[config.mk]
export PLATFORM = ihp-sg13g2
export DESIGN_NAME = slv_guard_multi
export DESIGN_NICKNAME = d
export VERILOG_FILES = /design/src/rtl/slv_guard_multi.sv
export SDC_FILE = /design/constraint.sdc
export NUM_CORES = 1
export LEC_CHECK = 0
export ABC_AREA = 0
export BUFFER_PORTS_ARGS = -buffer_cell sg13g2_buf_4
export CORE_ASPECT_RATIO = 0.75
export CORE_MARGIN = 20
export CORE_UTILIZATION = 49
export DETAILED_ROUTE_END_ITERATION = 8
export PLACE_DENSITY = 0.81
export SLEW_MARGIN = 25
export SYNTH_ARGS = -nofsm -noshare
export SYNTH_HDL_FRONTEND = slang
export SYNTH_SLANG_ARGS = --single-unit
[constraint.sdc]
create_clock -name clk_i -period 1.55 [get_ports clk_i]
set_input_delay 0.31 -clock clk_i [delete_from_list [all_inputs] [get_ports clk_i]]
set_output_delay 0.31 -clock clk_i [all_outputs]
set_load 0.01 [all_outputs]
[src/rtl/slv_guard_multi.sv]
// -----------------------------------------------------------------------------
// slv_guard_multi
//
// Guards NumChan independent request/response channels that sit in front of a
// downstream subordinate. For each channel the block counts outstanding
// transactions and times how long the channel has gone without a response.
// When a channel has been waiting longer than its budget, it enters TIMEOUT.
// If guarding is enabled in isolate mode, the channel is then cut off from new
// requests and a system reset is requested. Otherwise only an interrupt is
// raised.
//
// Parameters
//   NumChan   number of guarded channels (>= 1)
//   MaxTxns   maximum outstanding transactions per channel (>= 1)
//   CntWidth  width of the per-channel budget and timer
//   OutWidth  derived width of the outstanding counter (not overridable)
//
// Ports
//   clk_i          clock; all state updates on the rising edge
//   rst_ni         synchronous active-low reset
//   guard_ena_i    enables isolation and reset request (monitoring always on)
//   mode_i         0 = report only, 1 = isolate channel and request reset
//   budget_i       per-channel cycle budget; 0 disables that channel's timeout
//   req_valid_i    upstream request valid, per channel
//   req_ready_o    upstream request ready, per channel
//   req_valid_o    downstream request valid, per channel
//   req_ready_i    downstream request ready, per channel
//   rsp_valid_i    observed response valid, per channel (monitor only)
//   rsp_ready_i    observed response ready, per channel (monitor only)
//   clear_i        per-channel timeout clear pulse
//   rst_stat_i     downstream reset done; returns every channel to IDLE
//   timeout_o      per-channel registered timeout flag
//   outstanding_o  per-channel outstanding transaction count
//   irq_o          registered OR of all timeout flags
//   rst_req_o      reset request to the system
// -----------------------------------------------------------------------------
module slv_guard_multi #(
    parameter  int unsigned NumChan  = 2,
    parameter  int unsigned MaxTxns  = 8,
    parameter  int unsigned CntWidth = 10,
    localparam int unsigned OutWidth = $clog2(MaxTxns + 1)
) (
    input  logic                               clk_i,
    input  logic                               rst_ni,
    input  logic                               guard_ena_i,
    input  logic                               mode_i,
    input  logic [NumChan-1:0][CntWidth-1:0]   budget_i,
    input  logic [NumChan-1:0]                 req_valid_i,
    output logic [NumChan-1:0]                 req_ready_o,
    output logic [NumChan-1:0]                 req_valid_o,
    input  logic [NumChan-1:0]                 req_ready_i,
    input  logic [NumChan-1:0]                 rsp_valid_i,
    input  logic [NumChan-1:0]                 rsp_ready_i,
    input  logic [NumChan-1:0]                 clear_i,
    input  logic                               rst_stat_i,
    output logic [NumChan-1:0]                 timeout_o,
    output logic [NumChan-1:0][OutWidth-1:0]   outstanding_o,
    output logic                               irq_o,
    output logic                               rst_req_o
);

    typedef enum logic [1:0] {
        ST_IDLE    = 2'd0,
        ST_BUSY    = 2'd1,
        ST_TIMEOUT = 2'd2
    } state_e;

    // Isolation applies only when both the guard and isolate mode are on.
    logic isolate_ena;
    assign isolate_ena = guard_ena_i & mode_i;

    logic [NumChan-1:0] timeout_d;
    logic [NumChan-1:0] timeout_q;
    logic               irq_q;

    for (genvar c = 0; c < NumChan; c++) begin : g_chan

        state_e              state_q, state_d;
        logic [OutWidth-1:0] cnt_q, cnt_d;
        logic [CntWidth-1:0] timer_q, timer_d;
        logic [CntWidth-1:0] timer_inc;

        logic full;      // no room for another transaction
        logic isolated;  // channel cut off after a timeout
        logic gate;      // block the request path this cycle
        logic req_acc;   // request handshake completes this cycle
        logic rsp_acc;   // response handshake completes this cycle
        logic rsp_eff;   // response that actually retires a transaction
        logic budget_on; // this channel's timeout is enabled

        assign full      = (cnt_q == OutWidth'(MaxTxns));
        assign isolated  = isolate_ena & (state_q == ST_TIMEOUT);
        assign gate      = full | isolated;
        assign budget_on = (budget_i[c] != '0);

        // Pass-through stays purely combinational, including during reset,
        // so the gate depends only on registered state and the two mode bits.
        assign req_valid_o[c] = req_valid_i[c] & ~gate;
        assign req_ready_o[c] = req_ready_i[c] & ~gate;

        assign req_acc = req_valid_i[c] & req_ready_o[c];
        assign rsp_acc = rsp_valid_i[c] & rsp_ready_i[c];
        // A response with nothing outstanding is ignored, so the counter can
        // never wrap below zero.
        assign rsp_eff = rsp_acc & (cnt_q != '0);

        // Saturating increment: the timer parks at all-ones instead of
        // wrapping back below the budget.
        assign timer_inc = (&timer_q) ? timer_q : timer_q + CntWidth'(1);

        // NOTE: every signal written here gets a default value first, so no
        // path leaves it unassigned and no latch is inferred.
        always_comb begin
            state_d = state_q;
            cnt_d   = cnt_q;
            timer_d = timer_q;

            // Outstanding count tracks handshakes in every state; a request and
            // a response in the same cycle cancel out.
            if (req_acc && !rsp_eff) begin
                cnt_d = cnt_q + OutWidth'(1);
            end else if (rsp_eff && !req_acc) begin
                cnt_d = cnt_q - OutWidth'(1);
            end

            unique case (state_q)
                ST_IDLE: begin
                    if (req_acc) begin
                        state_d = ST_BUSY;
                        timer_d = '0;
                    end
                end

                ST_BUSY: begin
                    if (cnt_d == '0) begin
                        // Last transaction retired.
                        state_d = ST_IDLE;
                        timer_d = '0;
                    end else if (rsp_acc) begin
                        // Forward progress restarts the wait.
                        timer_d = '0;
                    end else if (budget_on && (timer_q >= budget_i[c])) begin
                        // Timer is frozen from here until the channel is
                        // cleared.
                        state_d = ST_TIMEOUT;
                    end else begin
                        timer_d = timer_inc;
                    end
                end

                ST_TIMEOUT: begin
                    // Count keeps tracking; resume according to what is still
                    // outstanding after this cycle's handshakes.
                    if (clear_i[c]) begin
                        state_d = (cnt_d != '0) ? ST_BUSY : ST_IDLE;
                        timer_d = '0;
                    end
                end

                default: begin
                    state_d = ST_IDLE;
                    cnt_d   = '0;
                    timer_d = '0;
                end
            endcase

            // Downstream reset completed: everything the channel knew about
            // in-flight traffic is void, whatever else happens this cycle.
            if (rst_stat_i) begin
                state_d = ST_IDLE;
                cnt_d   = '0;
                timer_d = '0;
            end
        end

        // NOTE: sequential state uses non-blocking assignments only, so every
        // register samples the pre-edge value of every other register.
        always_ff @(posedge clk_i) begin
            if (!rst_ni) begin
                state_q <= ST_IDLE;
                cnt_q   <= '0;
                timer_q <= '0;
            end else begin
                state_q <= state_d;
                cnt_q   <= cnt_d;
                timer_q <= timer_d;
            end
        end

        assign timeout_d[c]     = (state_d == ST_TIMEOUT);
        assign outstanding_o[c] = cnt_q;

    end : g_chan

    // Flags and interrupt are registered copies of the next channel states,
    // so they line up exactly with the state registers.
    always_ff @(posedge clk_i) begin
        if (!rst_ni) begin
            timeout_q <= '0;
            irq_q     <= 1'b0;
        end else begin
            timeout_q <= timeout_d;
            irq_q     <= |timeout_d;
        end
    end

    assign timeout_o = timeout_q;
    assign irq_o     = irq_q;
    // Combinational from registered flags so the request drops as soon as
    // the guard is disabled or switched to report-only mode.
    assign rst_req_o = isolate_ena & (|timeout_q);

endmodule : slv_guard_multi
==> flow_summary.ini, run 1 <==
[die]
die_w_um = 159
coreArea_um2 = 9860
n_tap_cell = 0
die-height_um = 129
dieArea_um2 = 20600
io_pins = 51
initial_core_util_pct = 52.9
placementRows = 22

[timing]
fin_tns_setup_ns = 0
report.final.setup_viol = 0
worst_slew_pin_slew_ns = 0.230
rsz0062_at_grt = no
drv_fanout = 0
hold_viol = 0
final_max_slew_viol_count = 0
worst_slack_ns = 0.107
final.period_utilization_pct = 93.1
maxSlewHeadroom_pct = 90.8
fin_crit_ns = 1.44
clock_skew_ns = 0.00730
timing.fmax_mhz = 693

[power]
powerDensity_nw_per_um2 = 279
ir_drop_uv = 6320
p_leak_nw = 239
total_power_w = 0.00180

[setup_path]
rr_endpoint = g_chan[1].timer_q[9]$_SDFFE_PP0P_
critPathMaxFanout = 6
r2r_start = g_chan[1].timer_q[8]$_SDFFE_PP0P_
arrival_ns = 1.53
critPathRequiredTime_ns = 1.64
reg2reg_depth = 8
r2r_slack_ns = 0.11
worst_setup_path_end_kind = register
cp-start-kind = register
worst-setup-path-type = register to register

[logic_synthesis]
ys_warn_count = 1
postSynthAreaPerCell_um2 = 12.5
synth_ff_type = dfrbpq_1
yosysTopAreaCell = dfrbpq_1
ys_seq_area_share_pct = 31.0
synth.area.top_cells = dfrbpq_1 31%, o21ai_1 6.8%, and2_1 5.4%
synth.distinct_cells = 34
synth_cells = 416
ys_seq_elements = 33
yosysTopAreaCellShare_pct = 31.0
synth_area_um2 = 5220

[global_routing]
grt_pass1_wl_um = 20000
grt_pass1_vias = 3257
track_usage_pct = 8.39
grt.overflow.total = 0
antenna_found_initial = 0
grt_max_degree = 9

[route]
vias = 3278
antenna_left = 0
avgViaCountPerCell = 6.16
wirelength_um = 12300
wire_per_inst_um = 23.0
drc_errors = 0
drtIter0Drc = 258
firstDrtPassIters = 4

[job]
drv_cap = 0

[run_status]
status = finished, final reports clean

[clocking]
cts_tree = done
numCtsBuffers = 9
clock_path_buffers = 2
path_clk_slew_ns = 0.04
cts_hold_buf = 0
cts_sinks = 33
root_buffer = buf_4
clk_latency_ns = 0.23
h-tree-depth = 3

[worst_hold_path]
min_delay_path_depth = 2
whs_endpoint = g_chan[1].timer_q[3]$_SDFFE_PP0P_
hp-class = register to register
min_from = g_chan[1].timer_q[3]$_SDFFE_PP0P_

[final_layout]
nets = 562
area_growth_pct = 23.7
antenna_cells = 0
drive_gt1_share_pct = 13.7

[placement]
preCtsSetupSlack_ns = -0.0627
gp_congestion = 0.557
dp_hpwl_um = 9960
numPortBuffers = 50
layout make-up:
cell class                      count  area (um^2)
Clock buffer                        9          131
Clock inverter                      7         38.1
Fill cell                         559         3410
Inverter                           24          131
Multi-Input combinational cell    327         3160
Sequential cell                    33         1620
Tie cell                           33          240
Timing Repair Buffer               99         1140
routing by layer:
layer / wire [um] / vias to the layer above / share of wire, % / GRT usage, %
Metal5: 0 / - / 0 / 0
Metal4: 502 / 0 / 4.1 / 0.0698
Metal3: 5680 / 110 / 46 / 13.4
Metal2: 6070 / 1498 / 50 / 21.2
Metal1: - / 1670 / - / -
cell usage after synthesis (17+ instances only):
master	instances
buf_1	20
nor2b_1	17
o21ai_1	39
dfrbpq_1	33
nand2_1	29
nor3_1	21
nand2b_1	18
and2_1	31
a22oi_1	17
a21oi_1	23
nor2_1	38
inv_1	24
nand3_1	25
cells by family (layout without fill, tap and decap cells):
family | count (synthesis) | in the layout | synth area share [%]
AOI/OAI and AO/OA | 100 | 100 | 19.8
buffers and inverters | 55 | 139 | 8.45
and+or+nand+nor | 221 | 221 | 38.7
muxes | 3 | 3 | 1.08
DFF | 33 | 33 | 31.0
other | 1 | 33 | 0.139
xor gates and xnor gates | 3 | 3 | 0.835
state kept, by name, summed over array words and instances (netlist names):
name            cells
g_chan.timer_q     20
g_chan.cnt_q        8
g_chan.state_q      4
irq_o               1
metrics by stage:
stage	util, %	cells	area, um^2	hold slack (ns)
floorplan	-	448	5450	0.285
global placement	63.6	515	6270	0.305
detailed placement	63.6	515	6270	0.321
CTS	65.3	531	6440	0.332
global route	65.4	532	6450	0.355
finish	65.4	532	6450	0.332
critical path: stages (launching register included):
cell,delay (ns)
dfrbpq_1,0.23
nand2b_1,0.12
a221oi_1,0.16
a21oi_1,0.06
nor4_1,0.18
buf_1,0.15
and2_1,0.11
a21oi_1,0.13
a221oi_1,0.18
power by group:
group          switching, W  internal [W]
registers        0.00000319       0.00115
logic             0.0000932     0.0000900
clock network      0.000234      0.000226
layout by cell type, fill, tap and decap left out:
cell      Yosys  routed
buf_4         0      59
buf_1        20      43
o21ai_1      39      39
nor2_1       38      38
tiehi         1      33
dfrbpq_1     33      32
inv_1        24      31
and2_1       31      31
nand2_1      29      29
nand3_1      25      25
a21oi_1      23      22
nor3_1       21      21
nand2b_1     18      18
nor2b_1      17      17
a22oi_1      17      17
a21o_1       10      10
a221oi_1      9       9
and3_1        9       9
nor4_1        7       7
nand4_1       7       7
nand3b_1      6       6
and4_1        3       3
or2_1         3       3
xnor2_1       3       3
buf_2         8       3
buf_8         2       3
nor2b_2       2       2
or4_1         2       2
a21oi_2       1       2
or3_1         2       2
mux2_1        2       2
a21o_2        1       1
mux2_2        1       1
nor4_2        1       1
dfrbpq_2      0       1
how the worst max path moves through the flow:
stage / cells after the start / startpoint / slack, ns / to
3_3_place_gp: 9 / mode_i / 0.005 / g_chan[1].timer_q[2]$_SDFFE_PP0P_
4_1_cts: 8 / g_chan[1].state_q[0]$_SDFF_PN0_ / 0.09 / g_chan[1].timer_q[2]$_SDFFE_PP0P_
2_1_floorplan: 11 / mode_i / 0.04 / g_chan[0].timer_q[8]$_SDFFE_PP0P_
5_1_grt: 9 / g_chan[0].cnt_q[2]$_SDFF_PP0_ / 0.002 / g_chan[0].timer_q[4]$_SDFFE_PP0P_
3_5_place_dp: 9 / budget_i[6] / -0.06 / g_chan[0].timer_q[6]$_SDFFE_PP0P_
6_report: 8 / g_chan[1].timer_q[8]$_SDFFE_PP0P_ / 0.11 / g_chan[1].timer_q[9]$_SDFFE_PP0P_
repair_timing:
item	in CTS	in global routing
endpoints found under the hold margin	0	0
setup endpoints to repair	0	13
gates resized for setup	0	2
setup buffers	0	1
Note: power is estimated with default switching activity, not from simulation.
==> run 2: changes to the inputs <==
--- a/config.mk
+++ b/config.mk
@@ -7,7 +7,7 @@
 export LEC_CHECK = 0
 export ABC_AREA = 0
 export BUFFER_PORTS_ARGS = -buffer_cell sg13g2_buf_4
-export CORE_ASPECT_RATIO = 0.75
+export CORE_ASPECT_RATIO = 0.5
 export CORE_MARGIN = 20
 export CORE_UTILIZATION = 49
 export DETAILED_ROUTE_END_ITERATION = 8
==> run 2 against run 1 <==
Routed wire length shrank 12%. Worst hold slack lost 0.025 ns. Largest power group unchanged. Sequential power is essentially flat. Global-route usage shrank 1.1 points. Setup slack gained 0.048 ns. Cell count shrank 1.5%. Register-to-register slack gained 0.05 ns. First-iteration DRC count shrank 28%. Largest cell class unchanged. Total power grew 13%. Count of clock-buffer cells in the layout is the same. Critical endpoint is now g_chan[0].timer_q[3]$_SDFFE_PP0P_. Clock skew shrank 0.0035 ns.
==> flow_summary.ini, run 2 (synthesis results as in run 1) <==
[run_status]
status = finished, final reports clean

[timing]
drv_fanout = 0
maxSlewHeadroom_pct = 89.0
timing.fmax_mhz = 717
report.final.setup_viol = 0
final_max_slew_viol_count = 0
worst_slew_pin_slew_ns = 0.277
hold_viol = 0
fin_crit_ns = 1.40
final.period_utilization_pct = 90.0
rsz0062_at_grt = no
clock_skew_ns = 0.00384
fin_tns_setup_ns = 0

[placement]
numPortBuffers = 50
dp_hpwl_um = 8750
place_area_um2 = 6190
placed_cells = 507
gp_congestion = 0.506

[die]
initial_core_util_pct = 52.7
die-height_um = 113
io_pins = 51
n_tap_cell = 0
placementRows = 18
coreArea_um2 = 9900
die_w_um = 186
dieArea_um2 = 21000

[worst_hold_path]
min_from = g_chan[1].timer_q[3]$_SDFFE_PP0P_
min_delay_path_depth = 2
hp-class = register to register
whs_endpoint = g_chan[1].timer_q[3]$_SDFFE_PP0P_

[setup_path]
r2r_slack_ns = 0.15
reg2reg_depth = 8
r2r_start = g_chan[0].cnt_q[2]$_SDFF_PP0_
rr_endpoint = g_chan[0].timer_q[3]$_SDFFE_PP0P_
worst_setup_path_end_kind = register
cp-start-kind = register
critPathRequiredTime_ns = 1.61
arrival_ns = 1.45
worst-setup-path-type = register to register
critPathMaxFanout = 8
crit_path_start = g_chan[0].cnt_q[2]$_SDFF_PP0_

[final_layout]
drive_gt1_share_pct = 13.5
stdcell_count = 524
nFillCells = 559
layout_commonest_cell = buf_4
mostFrequentLayoutCells = 51 x buf_4, 39 x o21ai_1, 38 x nor2_1
largest-register = g_chan.timer_q
post-route-util_pct = 65.3
fin_area_um2 = 6460
reg_top3 = g_chan.timer_q: 20 flops, g_chan.cnt_q: 8 flops, g_chan.state_q: 4 flops
antenna_cells = 0
nets = 554
area_growth_pct = 23.8
largest_reg_flops = 20

[route]
wire_per_inst_um = 20.7
vias = 3046
wl_metal2_um = 5800
drtIter0Drc = 187
firstDrtPassIters = 4
wirelength_um = 10800
dr_wl_metal4_um = 297
antenna_left = 0
avgViaCountPerCell = 5.81
metal3_length_um = 4730
drc_errors = 0

[global_routing]
track_usage_pct = 7.26
grt_pass1_wl_um = 18100
grt.overflow.total = 0
antenna_found_initial = 0
grt_max_degree = 9
grt_pass1_vias = 3054

[clocking]
cts_hold_buf = 0
clk_latency_ns = 0.17
clock_path_buffers = 2
postCtsSetupRepairBufs = 0
h-tree-depth = 3
numCtsBuffers = 9
cts_resized = 0
cts_tree = done
cts_sinks = 33
root_buffer = buf_8
path_clk_slew_ns = 0.03

[job]
drv_cap = 0

[power]
powerDensity_nw_per_um2 = 316
p_leak_nw = 242
ir_drop_uv = 8120
[run 2: layer usage]
layer	track usage, %	vias to the layer above	part of all wire, %
Metal1	-	1659	-
Metal2	18.2	1325	54
Metal4	0.0441	0	2.7
Metal3	11.6	62	44
Metal5	0	-	0
[run 2: worst max path at each step]
stage | endpoint | slack [ns] | depth (start not counted)
floorplan | g_chan[0].timer_q[8]$_SDFFE_PP0P_ | 0.04 | 11
global placement | g_chan[1].timer_q[4]$_SDFFE_PP0P_ | -0.03 | 9
detailed placement | g_chan[1].timer_q[4]$_SDFFE_PP0P_ | -0.07 | 9
CTS | g_chan[1].timer_q[4]$_SDFFE_PP0P_ | 0.11 | 8
global route | g_chan[1].timer_q[9]$_SDFFE_PP0P_ | 0.04 | 7
finish | g_chan[0].timer_q[3]$_SDFFE_PP0P_ | 0.15 | 8
[run 2: power by group]
group          internal, W  switching [W]
clock             0.000439       0.000265
sequential         0.00116     0.00000302
combinational    0.0000885      0.0000867
total              0.00169       0.000355
[run 2: worst max-delay path, cell delays in order (launching register included)]
cell,delay [ns]
dfrbpq_1,0.26
inv_1,0.10
nor3_1,0.25
a221oi_1,0.17
buf_2,0.13
buf_8,0.09
a22oi_1,0.10
o21ai_1,0.07
a21o_1,0.11
[run 2: through the flow]
stage | power (W) | worst slack [ns] | hold WS, ns
finish | 0.00204 | 0.155 | 0.307
global route | 0.00211 | 0.0352 | 0.327
CTS | 0.00205 | 0.115 | 0.315
detailed placement | 0.00134 | -0.0675 | 0.307
global placement | 0.00134 | -0.0277 | 0.301
floorplan | 0.00126 | 0.0415 | 0.285
[run 2: cell type report]
type | instances | area, um^2 | area share (%)
Tie cell | 33 | 240 | 3.71
Sequential cell | 33 | 1620 | 25.0
Inverter | 24 | 131 | 2.02
Clock buffer | 9 | 212 | 3.29
Timing Repair Buffer | 91 | 1070 | 16.5
Multi-Input combinational cell | 327 | 3150 | 48.8
Clock inverter | 7 | 38.1 | 0.590
